$ cat src/rtl/stream_buffer_pkg.sv
// Shared constants for the stream_buffer FIFO: drop statistics width and saturation value.
package stream_buffer_pkg;

  localparam int DROP_CNT_WIDTH = 16;
  localparam logic [DROP_CNT_WIDTH-1:0] DROP_CNT_MAX = 16'hFFFF;

endpackage

$ cat src/rtl/stream_buffer_ram.sv
// DEPTH x DATA_WIDTH register array: one synchronous write port, asynchronous read,
// synchronous clear-to-zero on reset.
module stream_buffer_ram #(
  parameter int DATA_WIDTH = 8,
  parameter int DEPTH      = 16,
  parameter int ADDR_WIDTH = $clog2(DEPTH)
) (
  input  logic                  clk,
  input  logic                  reset,
  input  logic                  we_i,
  input  logic [ADDR_WIDTH-1:0] waddr_i,
  input  logic [DATA_WIDTH-1:0] wdata_i,
  input  logic [ADDR_WIDTH-1:0] raddr_i,
  output logic [DATA_WIDTH-1:0] rdata_o
);

  logic [DATA_WIDTH-1:0] mem_q [DEPTH];

  always_ff @(posedge clk) begin
    if (reset) begin
      for (int i = 0; i < DEPTH; i++) mem_q[i] <= '0;
    end else if (we_i) begin
      mem_q[waddr_i] <= wdata_i;
    end
  end

  assign rdata_o = mem_q[raddr_i];

endmodule

$ cat src/rtl/stream_buffer.sv
// Circular FIFO with non-stalling push, valid/ready pop, occupancy flags and flush.
// Optional saturating drop statistics enabled by defining STREAM_BUFFER_DROP_CNT_EN.
module stream_buffer
  import stream_buffer_pkg::*;
#(
  parameter int DATA_WIDTH      = 8,
  parameter int DEPTH           = 16,
  parameter int ADDR_WIDTH      = $clog2(DEPTH),
  parameter int ALMOST_FULL_LVL = DEPTH - 2
) (
  input  logic                      clk,
  input  logic                      reset,
  input  logic                      flush,
  input  logic                      in_valid,
  input  logic [DATA_WIDTH-1:0]     in_data,
  output logic                      in_ready,
  output logic                      overflow,
  output logic                      out_valid,
  output logic [DATA_WIDTH-1:0]     out_data,
  input  logic                      out_ready,
  output logic [ADDR_WIDTH:0]       count,
  output logic [ADDR_WIDTH:0]       free,
  output logic                      almost_full,
  output logic [DROP_CNT_WIDTH-1:0] drop_count
);

  localparam logic [ADDR_WIDTH:0] DEPTH_C  = (ADDR_WIDTH + 1)'(DEPTH);
  localparam logic [ADDR_WIDTH:0] AF_LVL_C = (ADDR_WIDTH + 1)'(ALMOST_FULL_LVL);

  logic [ADDR_WIDTH-1:0] wr_ptr_q, wr_ptr_d;
  logic [ADDR_WIDTH-1:0] rd_ptr_q, rd_ptr_d;
  logic [ADDR_WIDTH:0]   count_q, count_d;
  logic                  overflow_q, overflow_d;
  logic                  full, pop, push_ok, drop_evt;

  // Handshakes: the pop side transfers when out_valid && out_ready on a rising edge;
  // the push side never stalls, so in_valid with no room is dropped and flagged.
  assign full     = (count_q == DEPTH_C);
  assign pop      = out_valid && out_ready && !flush;
  assign push_ok  = in_valid && (!full || (out_valid && out_ready)) && !flush;
  assign drop_evt = in_valid && !flush && !push_ok;

  always_comb begin
    wr_ptr_d   = wr_ptr_q;
    rd_ptr_d   = rd_ptr_q;
    count_d    = count_q;
    overflow_d = drop_evt;
    if (flush) begin
      wr_ptr_d = '0;
      rd_ptr_d = '0;
      count_d  = '0;
    end else begin
      if (push_ok) wr_ptr_d = wr_ptr_q + 1'b1;
      if (pop)     rd_ptr_d = rd_ptr_q + 1'b1;
      case ({push_ok, pop})
        2'b10:   count_d = count_q + 1'b1;
        2'b01:   count_d = count_q - 1'b1;
        default: count_d = count_q;
      endcase
    end
  end

  always_ff @(posedge clk) begin
    if (reset) begin
      wr_ptr_q   <= '0;
      rd_ptr_q   <= '0;
      count_q    <= '0;
      overflow_q <= 1'b0;
    end else begin
      wr_ptr_q   <= wr_ptr_d;
      rd_ptr_q   <= rd_ptr_d;
      count_q    <= count_d;
      overflow_q <= overflow_d;
    end
  end

  stream_buffer_ram #(
    .DATA_WIDTH (DATA_WIDTH),
    .DEPTH      (DEPTH),
    .ADDR_WIDTH (ADDR_WIDTH)
  ) u_ram (
    .clk     (clk),
    .reset   (reset),
    .we_i    (push_ok),
    .waddr_i (wr_ptr_q),
    .wdata_i (in_data),
    .raddr_i (rd_ptr_q),
    .rdata_o (out_data)
  );

  assign out_valid   = (count_q != '0);
  assign in_ready    = !full;
  assign count       = count_q;
  assign free        = DEPTH_C - count_q;
  assign almost_full = (count_q >= AF_LVL_C);
  assign overflow    = overflow_q;

`ifdef STREAM_BUFFER_DROP_CNT_EN
  logic [DROP_CNT_WIDTH-1:0] drop_q, drop_d;

  always_comb begin
    drop_d = drop_q;
    if (drop_evt && (drop_q != DROP_CNT_MAX)) drop_d = drop_q + 1'b1;
  end

  always_ff @(posedge clk) begin
    if (reset) drop_q <= '0;
    else       drop_q <= drop_d;
  end

  assign drop_count = drop_q;
`else
  assign drop_count = '0;
`endif

endmodule

$ cat config.mk
export PLATFORM = ihp-sg13g2
export DESIGN_NAME = stream_buffer
export DESIGN_NICKNAME = d
export VERILOG_FILES = /design/src/rtl/stream_buffer_pkg.sv /design/src/rtl/stream_buffer_ram.sv /design/src/rtl/stream_buffer.sv
export SDC_FILE = /design/constraint.sdc
export NUM_CORES = 1
export LEC_CHECK = 0
export ABC_AREA = 0
export BUFFER_PORTS_ARGS = -buffer_cell sg13g2_buf_2
export CELL_PAD_IN_SITES_DETAIL_PLACEMENT = 1
export CELL_PAD_IN_SITES_GLOBAL_PLACEMENT = 2
export CORE_MARGIN = 20
export CORE_UTILIZATION = 41
export CTS_CLUSTER_SIZE = 5
export DETAILED_ROUTE_END_ITERATION = 8
export PLACE_DENSITY = 0.78
export SLEW_MARGIN = 20
export SYNTH_ARGS = -nofsm -noshare
export SYNTH_HDL_FRONTEND = slang
export SYNTH_HIERARCHICAL = 1
export SYNTH_SLANG_ARGS = --single-unit
export TNS_END_PERCENT = 30
$ cat constraint.sdc
create_clock -name clk -period 2 [get_ports clk]
set_clock_uncertainty 0.15 [all_clocks]
set_input_delay 0.2 -clock clk [delete_from_list [all_inputs] [get_ports clk]]
set_output_delay 0.2 -clock clk [all_outputs]
set_load 0.005 [all_outputs]
After elaboration in Yosys (flattened, before gate mapping):

Memories as Yosys holds them, arrays and structs flattened. A register that Yosys moved wholly into a read port is not among the register bits.
Cells that the tools add are included.

* multiplexer cells: 11
* magnitude comparators: 1
* reduce and logical (&&, ||, !) cells: 14
* $add $sub $neg: 5
* equal/unequal tests: 3

Operators by type and width (count)
* $mux W4: 3
* $pmux W5 S2: 1
* $add A4 B1 Y4 const B: 2
* $mux W8: 1
* $reduce_or A8 Y1: 1
* $logic_and A1 B1 Y1: 6
* $mux W1: 6
* $add A5 B1 Y5 const B: 1
* $eq A5 B5 Y1 const B: 1
* $ge A5 B4 Y1 const B: 1
* $reduce_bool A5 Y1: 1
* $sub A5 B1 Y5 const B: 1
* $sub A5 B5 Y5 const A: 1
* $logic_not A1 Y1: 3
* $eq A2 B1 Y1 const B: 1
* $eq A2 B2 Y1 const B: 1
* $reduce_bool A2 Y1: 1
* $reduce_or A2 Y1: 1
* $logic_or A1 B1 Y1: 1

* flip-flop bits (word level): 14
* output and inout bits: 38
* bits of input ports: 13
* word-level logic and storage cells: 39
* memories: 1
* bits in writable memories: 128

Memories
* u_ram.mem_q: depth 16, bits a word 8, rd ports 1, clocked after Yosys merged registers in 1, wr ports 16, RTL line stream_buffer_ram.sv:17 `logic [DATA_WIDTH-1:0] mem_q [DEPTH];`

Logic depth before layout (Yosys ltp):

Gate-level depths: netlist (run 1).

* depth after elaboration: 10
* gate-level depth with buffers: 9
* mapped depth without buffers: 6

Cells and area by module:

The synthesis (run 1) kept the hierarchy.

By module, submodules not included
* stream_buffer_ram: cells an instance 530, sequential area each 6270.6 um^2, area an instance 12262.9 um^2, times used 1
* stream_buffer: cells an instance 132, sequential area each 685.8 um^2, area an instance 1879.6 um^2, times used 1

Worst setup path after synthesis (run 1):

OpenSTA, ideal clock, no wires.

* path kind: reg-to-reg
* from: register count_q[0], in the netlist count[0]
* to: memory u_ram.mem_q[2][0]
* required time: 1.728 ns
* path buffers: 3
* path slack: 0.428 ns
* period minus slack after synthesis: 1.572 ns
* data arrival time: 1.300 ns
* cell stages (with the launch flop): 10
* library setup time: 0.122 ns
* path through: dfrbpq_1 -> buf_8 -> or4_2 -> nor3_2 -> nor2_1 -> nand2b_2 -> buf_8 -> or4_1 -> buf_4 -> mux2_1

RTL lines
* start: declaration: RTL line stream_buffer.sv:32 `logic [ADDR_WIDTH:0] count_q, count_d;`
* start signal: assignment: RTL line stream_buffer.sv:72 `count_q <= count_d;`
* end: declaration: RTL line stream_buffer_ram.sv:17

==> results.ini, run 1 <==
[status]
status = finished, violations left
violations = fanout limit

[floorplan]
start_util_pct = 42.1
fp.dieH_um = 226
die_w_um = 226
dieArea_um2 = 51000
num_rows = 48
taps = 0
boundaryPins = 51
design.core.area_um2 = 33600

[global_routing]
antenna_found_initial = 0
grt-ovfl-total = 0
grt_pass1_wl_um = 44000
grt_max_degree = 17
grtUsageTotal_pct = 7.69
first_global_vias = 5876

[clock_network]
htreeDepth = 5
clock_latency_ns = 0.37
cts_root_buffer = buf_8
numCtsBuffers = 49
cts_tree = built
clockBufferDepth = 3
cts_sinks = 142
path_clk_slew_ns = 0.03
cts_setup_buffers = 0

[flow_run]
drv_cap = 0

[yosys]
ys.flop_type = dfrbpq_1
synth_largest_area_cell = dfrbpq_1
synth.top_cell.area_share_pct = 49.2
ys_types = 37
postSynthCellCount = 662
ys_seq_area_share_pct = 49.2
syn_area_per_cell_um2 = 21.4
synth_most_common_cell = dfrbpq_1
synthTopCellsByArea = dfrbpq_1 49%, mux2_1 17%, mux4_1 8.6%
ys_seq_elements = 142
synth_common_cells = 142 x dfrbpq_1, 136 x mux2_1, 131 x nor2b_1, 54 x buf_1, 32 x mux4_1
syn_area_um2 = 14100
yosysWarnings = 4

[critical_path]
slowest_stage = dfrbpq_2
crit_type = register to output port
path_buf_inv = 2
regToRegEndpoint = u_ram/mem_q[13][3]
cp-end-kind = output port
cpMostUsedCell = buf_2
cp_max_fo = 8
crit_chain = buf_2, mux4_1, a22oi_1, nand2_1, buf_2
critPathRequiredTime_ns = 1.65
crit_family = buffers and inverters
critPathArrivalTime_ns = 1.50
r2r_slack_ns = 0.21
cp_slowest_stage_delay_ns = 0.31
critPathLaunchType = register
r2r_cells = 8
rr_startpoint = count[4]

[final_layout]
fill_cells = 2110
layoutNonFillerInstCount = 920
antenna_cells = 0
final_layout_size_suffix_gt1_share_pct = 13.5
final_util_pct = 51.1
area_delta_synth_final_pct = 21.5
nNetsFinal = 921

[place]
dp_cells = 849
hpwl_um = 21200
portBuffers = 34
gp_congestion = 0.488

[timing]
tightest_slew_ns = 0.374
maxSlewViolCount = 0
setup_viol = 0
rsz0062_at_grt = false
drv_fanout = 1
setup_tns_ns = 0
max_clock_freq_ghz = 0.541
min_period_ns = 1.85
hold_viol = 0
min_period_over_period_pct = 92.4
relSlewSlack_pct = 85.1

[drt]
vias = 5212
drt_iter0_drc = 222
drtAntennaViolNets = 0
via_per_inst = 5.67
wire_per_inst_um = 31.2
drc = 0
dr.pass1.iters = 4
wl_um = 28700

[hold_path]
hold_start = out_ready
holdPathStages = 3
holdPathEnd = overflow
hp-class = input pin to register

[pwr]
power.total_mw = 7.54
p_leak_nw = 1060
irDropWorstVdd_mv = 11.9
cellPowerDensity_nw_per_um2 = 439

## placed cells by master (no fill, tap or decap), types with 2 or more instances in the layout
cell / n
mux4_1: 32
nor2_1: 13
nand2b_1: 5
or3_1: 4
buf_16: 16
a21o_1: 2
tielo: 16
or2_1: 3
nor3_2: 10
and4_1: 2
nand2_1: 14
buf_1: 65
buf_2: 44
nor2b_1: 131
nand3_1: 3
a21oi_1: 9
buf_8: 41
mux2_1: 136
dlygate4sd3_1: 8
inv_1: 21
a22oi_1: 18
tiehi: 142
dfrbpq_1: 140
nand4_1: 2
nor4_2: 6
dfrbpq_2: 2
xnor2_1: 3
xor2_1: 2
or4_1: 3
and2_1: 9
nor4_1: 2
o21ai_1: 8
## how the worst max path moves through the flow
stage / slack [ns] / cells past startpoint / startpoint / end
floorplan: 0.43 / 9 / count[0] / u_ram/mem_q[2][0]
global placement: 0.27 / 7 / flush / u_ram/mem_q[14][3]
detailed placement: 0.21 / 8 / count[4] / u_ram/mem_q[15][0]
CTS: 0.1 / 5 / rd_ptr_q[2] / out_data[3]
global route: 0.02 / 6 / rd_ptr_q[2] / out_data[7]
finish: 0.15 / 5 / rd_ptr_q[2] / out_data[0]
## power breakdown
part / switching [mW] / internal, mW
Sequential: 0.00707 / 3.86
Clock: 1.05 / 2.39
Combinational: 0.147 / 0.0823
## timing repair
action | in CTS | in global routing
setup endpoints to repair | 7 | 0
hold buffers | 8 | 0
hold endpoints to repair | 22 | 0
gates resized for setup | 2 | 0
## area by class of cell
type	instances	area, um^2	share of cell area (%)
clock buffer	49	1500	8.76
sequential	142	6960	40.5
tie	158	1150	6.68
multi-input combinational	423	6240	36.3
clock inverter	14	76.2	0.444
timing repair buffer	126	1200	7.01
inverter	8	45.4	0.264
## per-layer routing
| metal | wire [um] | track usage [%] |
|---|---|---|
| Metal5 | 0 | 0 |
| Metal3 | 12400 | 12.0 |
| Metal2 | 16100 | 19.6 |
| Metal4 | 237 | 0 |
## per-stage QoR
stage                     instance area, um^2  hold slack [ns]  setup WS, ns
after global placement                  15500            0.207         0.267
after detailed placement                15500            0.205         0.207
after CTS                               17200          0.00879        0.0958
after global routing                    17200           0.0330        0.0177
after floorplan                         15300            0.167         0.428
final                                   17200           0.0217         0.153
## tightest hold or removal path, stage by stage
cell and delay (ns):
buf_2 0.06, buf_1 0.15, nor4_1 0.08
## sequential cells by signal, summed over array words and instances, names as in the netlist
name and count:
overflow 1, rd_ptr_q 4, u_ram/mem_q 128, wr_ptr_q 4, count 5
## cell families after synthesis
kind of cell	after synthesis	synth area share, %
and+or+nand+nor	212	14.8
muxes	168	26.1
DFF	142	49.2
buffers and inverters	94	6.53
AOI/OAI and AO/OA	38	2.75
xor gates and xnor gates	5	0.513
other	3	0.154
Note: power is estimated with default switching activity, not from simulation.
==> run 2: changes to the inputs <==
==> constraint.sdc (replaced) <==
create_clock -name clk -period 2 [get_ports clk]
set_clock_uncertainty 0.15 [all_clocks]
set_input_delay 0 -clock clk [delete_from_list [all_inputs] [get_ports clk]]
set_output_delay 0 -clock clk [all_outputs]
set_load 0.005 [all_outputs]
==> run 2 against run 1 <==
  * The run still ends with fanout limit unresolved
  * Sequential share of layout area hardly changed
  * Non-clock buffer count is 3 higher
  * Wire length is 0.15% higher
  * Global-route usage hardly changed
  * Via count is 1.5% higher
  * Cell count is 0.33% higher
  * Power hardly changed
  * First-iteration DRC count is 13% lower
  * Highest routed layer is now Metal5
  * Utilization hardly changed
  * Clock power hardly changed
  * Worst setup slack worse by 0.069 ns
  * Sequential cell count stayed put
==> results.ini, run 2 (synthesis results as in run 1) <==
[status]
status = finished, violations left
violations = fanout limit

[critical_path]
cp_max_fo = 7
cp-end-kind = output port
critPathArrivalTime_ns = 1.77
crit_type = register to output port
critPathLaunchType = register
critPathRequiredTime_ns = 1.85
slowest_stage = buf_1
cp_slowest_stage_delay_ns = 0.38
crit_chain = buf_1, mux4_1, a22oi_1, nand2_1, buf_2

[floorplan]
start_util_pct = 42.1
die_w_um = 226
boundaryPins = 51
design.core.area_um2 = 33600
fp.dieH_um = 226
dieArea_um2 = 51000
num_rows = 48
taps = 0

[clock_network]
cts_root_buffer = buf_8
cts_tree = built
htreeDepth = 5
cts_sinks = 142
path_clk_slew_ns = 0.02
clockBufferDepth = 3
clock_latency_ns = 0.37
numCtsBuffers = 49

[timing]
rsz0062_at_grt = false
drv_fanout = 1
setup_viol = 0
maxSlewViolCount = 0
setup_tns_ns = 0
hold_viol = 0
min_period_ns = 1.92
min_period_over_period_pct = 95.8
tightest_slew_ns = 0.525
relSlewSlack_pct = 79.1
max_clock_freq_ghz = 0.522

[global_routing]
first_global_vias = 6023
grtUsageTotal_pct = 7.67
antenna_found_initial = 0
grt-ovfl-total = 0
grt_pass1_wl_um = 44300
grt_max_degree = 17

[drt]
drtAntennaViolNets = 0
vias = 5292
dr.pass1.iters = 4
drc = 0
via_per_inst = 5.73
wl_um = 28700
wire_per_inst_um = 31.1
drt_iter0_drc = 193

[final_layout]
largest_register_ffs = 128
mostFrequentLayoutCells = 142 x dfrbpq_1, 142 x tiehi, 136 x mux2_1, 131 x nor2b_1, 65 x buf_1
nNetsFinal = 924
area_delta_synth_final_pct = 21.4
antenna_cells = 0
fill_cells = 2136
register_area_um2 = 6960
final_layout_size_suffix_gt1_share_pct = 12.8
multi_input_area_um2 = 6240
largest-register = u_ram/mem_q

[place]
gp_congestion = 0.490
hpwl_um = 20900
portBuffers = 34

[flow_run]
drv_cap = 0

[pwr]
cellPowerDensity_nw_per_um2 = 440
irDropWorstVdd_mv = 4.81
p_leak_nw = 1050
power.total_mw = 7.55

[hold_path]
hp-class = input pin to register

[run 2: changes by cell type in the layout (fill, tap and decap cells not counted)]
cell	delta
buf_8	-5
buf_4	-1
dlygate4sd3_1	+7
buf_2	+2
dfrbpq_2	-2
dfrbpq_1	+2
[run 2: what timing repair did]
action	4_1_cts	5_1_grt
resized for setup	0	0
hold buffers	15	0
setup buffers	0	0
endpoints found under the hold margin	119	0
[run 2: path summary, 6_finish.rpt]
kind / depth (start not counted) / to / startpoint / slack, ns
max: 5 / out_data[4] / rd_ptr_q[2] / 0.08
min: 3 / u_ram/mem_q[13][1] / in_data[1] / 0.07
max reg2reg: 7 / u_ram/mem_q[14][7] / count[0] / 0.20
min reg2reg: 2 / u_ram/mem_q[5][2] / u_ram/mem_q[5][2] / 0.23
[run 2: worst max-delay path, delay by kind of cell (launching register included)]
| family | cells | cell delay (ns) |
|---|---|---|
| AO/OA/AOI/OAI | 1 | 0.19 |
| buffers and inverters | 2 | 0.47 |
| flip-flops | 1 | 0.32 |
| multiplexers | 1 | 0.34 |
| AND/OR/NAND/NOR | 1 | 0.09 |
[run 2: cell type report]
cell class,instances,share of cell area [%]
Sequential cell,142,40.5
Multi-Input combinational cell,423,36.3
Clock buffer,49,8.76
Timing Repair Buffer,129,7.01
Tie cell,158,6.68
Clock inverter,14,0.444
Inverter,8,0.264
[run 2: layer usage]
metal   wire, um  GRT usage [%]
Metal2     15900           19.6
Metal3     12700           11.9
Metal4       124              0
Metal5         2              0
[run 2: power breakdown]
group	switching [mW]	internal (mW)
sequential	0.00739	3.86
clock	1.05	2.39
combinational	0.149	0.0871
total	1.21	6.34
[run 2: through the flow]
| step | std cells | cell area (um^2) | util (%) | worst slack, ns | hold slack (ns) |
|---|---|---|---|---|---|
| global placement | 845 | 15300 | 45.7 | 0.281 | 0.0718 |
| finish | 923 | 17200 | 51.1 | 0.0834 | 0.0651 |
| floorplan | 817 | 15300 | - | 0.428 | 0.00510 |
| global route | 923 | 17200 | 51.1 | 0.000685 | 0.0571 |
| detailed placement | 845 | 15300 | 45.7 | 0.177 | 0.0761 |
| CTS | 923 | 17200 | 51.1 | 0.0606 | 0.0521 |
==> run 3: changes to the inputs <==
Settings changed: CAP_MARGIN from default to 5, CORE_UTILIZATION 41 to 44, PLACE_DENSITY 0.78 to 0.83, SKIP_CTS_REPAIR_TIMING from default to 1.
==> run 3 against run 2 <==
  * The flow still finishes with violations (fanout limit)
  * Final area decreased by 0.11%
  * Critical path depth is 2 higher
  * Fmax increased by 4.0%
  * Combinational power about the same
  * Register-to-register slack worse by 0.04 ns
  * Sequential share of layout area about the same
  * First-iteration DRC count rose by 8.8%
  * Die area shrank 5.6%
  * Clock power about the same
  * Non-clock buffer count shrank 2
  * Highest routed layer unchanged
==> results.ini, run 3 (synthesis results as in run 1) <==
[clock_network]
clock_latency_ns = 0.37
numCtsBuffers = 49
htreeDepth = 5
clockBufferDepth = 3
cts_root_buffer = buf_8
cts_sinks = 142
path_clk_slew_ns = 0.03
cts_tree = built

[timing]
maxSlewViolCount = 0
hold_viol = 0
relSlewSlack_pct = 80.3
drv_fanout = 1
max_clock_freq_ghz = 0.542
tightest_slew_ns = 0.495
setup_tns_ns = 0
setup_ws_ns = 0.157
setup_viol = 0
min_period_ns = 1.84
min_period_over_period_pct = 92.2
rsz0062_at_grt = false

[place]
dp_cells = 844
gp_congestion = 0.511
dp_slack_ns = 0.175
portBuffers = 34
hpwl_um = 20700

[final_layout]
largest_register_ffs = 128
area_delta_synth_final_pct = 21.3
multi_input_area_um2 = 6240
fill_cells = 1909
final_layout_size_suffix_gt1_share_pct = 12.5
layoutNonFillerInstCount = 921
mostFrequentLayoutCells = 142 x dfrbpq_1, 142 x tiehi, 136 x mux2_1, 131 x nor2b_1, 67 x buf_1
antenna_cells = 0
nNetsFinal = 922
register_area_um2 = 6960
largest-register = u_ram/mem_q

[pwr]
cellPowerDensity_nw_per_um2 = 440
p_leak_nw = 903
irDropWorstVdd_mv = 3.40

[drt]
metal4_length_um = 401
wire_per_inst_um = 30.7
vias = 5220
drt_iter0_drc = 210
via_per_inst = 5.67
drtAntennaViolNets = 0
wl_metal2_um = 15200
drc = 0
route.metal3.wl_um = 12700
wl_um = 28300
top_layer = Metal5
dr.pass1.iters = 5

[critical_path]
cp_slowest_stage_delay_ns = 0.33
path_buf_inv = 2
critPathLaunchType = register
critPathRequiredTime_ns = 2.10
crit_type = register to register
cp_max_fo = 8
critPathArrivalTime_ns = 1.94
crit_chain = inv_1, nor3_2, nor2_1, nand2b_2, nor4_2, buf_1, mux2_1
cp-end-kind = register
slowest_stage = buf_1
crit_family = simple AND/OR/NAND/NOR gates

[global_routing]
grt_pass1_wl_um = 43300
grt_max_degree = 17
antenna_found_initial = 0
grtUsageTotal_pct = 7.96
first_global_vias = 5943
grt-ovfl-total = 0

[status]
status = finished, violations left
violations = fanout limit

[floorplan]
boundaryPins = 51
fp.dieH_um = 219
start_util_pct = 45.4
die_w_um = 219
dieArea_um2 = 48100
taps = 0
design.core.area_um2 = 31100
num_rows = 46

[flow_run]
drv_cap = 0

[hold_path]
hp-class = input pin to register

-- run 3: final cells by class --
class | instances | area share, %
clock inverters | 14 | 0.444
clock buffers | 49 | 8.77
flip-flops and latches | 142 | 40.5
inverters | 8 | 0.264
multi-input cells | 423 | 36.4
tie cells | 158 | 6.68
repair buffers | 127 | 6.92
-- run 3: worst paths after layout --
path	slack, ns	end	cells past startpoint	from
setup / recovery	0.16	u_ram/mem_q[14][0]	7	count[4]
hold reg to reg	0.22	wr_ptr_q[0]	2	wr_ptr_q[0]
setup reg to reg	0.16	u_ram/mem_q[14][0]	7	count[4]
hold / removal	0.06	u_ram/mem_q[13][7]	3	in_data[7]
-- run 3: metrics by stage --
stage                     total power [mW]  cell area (um^2)  utilization [%]  hold WS, ns
after global routing                  7.76             17200             55.1       0.0490
after detailed placement              4.12             15300             49.3       0.0737
after floorplan                       4.06             15300                -      0.00510
after CTS                             7.57             16900             54.4       -0.325
final                                 7.55             17200             55.1       0.0603
after global placement                4.11             15300             49.3       0.0710
-- run 3: metal layers --
metal   global-route usage, %  vias up
Metal5                      0        -
Metal4                  0.193        2
Metal3                   12.9       42
Metal2                   19.4     2397
Metal1                      -     2779
-- run 3: worst register-to-register path, stage delays in order, from the launching register on --
cell and delay [ns]:
dfrbpq_1 0.23, inv_1 0.18, nor3_2 0.09, nor2_1 0.13, nand2b_2 0.21, nor4_2 0.16
buf_1 0.33, mux2_1 0.24
-- run 3: power by group --
group          total [mW]  switching [mW]  internal [mW]
logic               0.236           0.149         0.0873
clock network        3.44            1.05           2.39
registers            3.87         0.00587           3.86
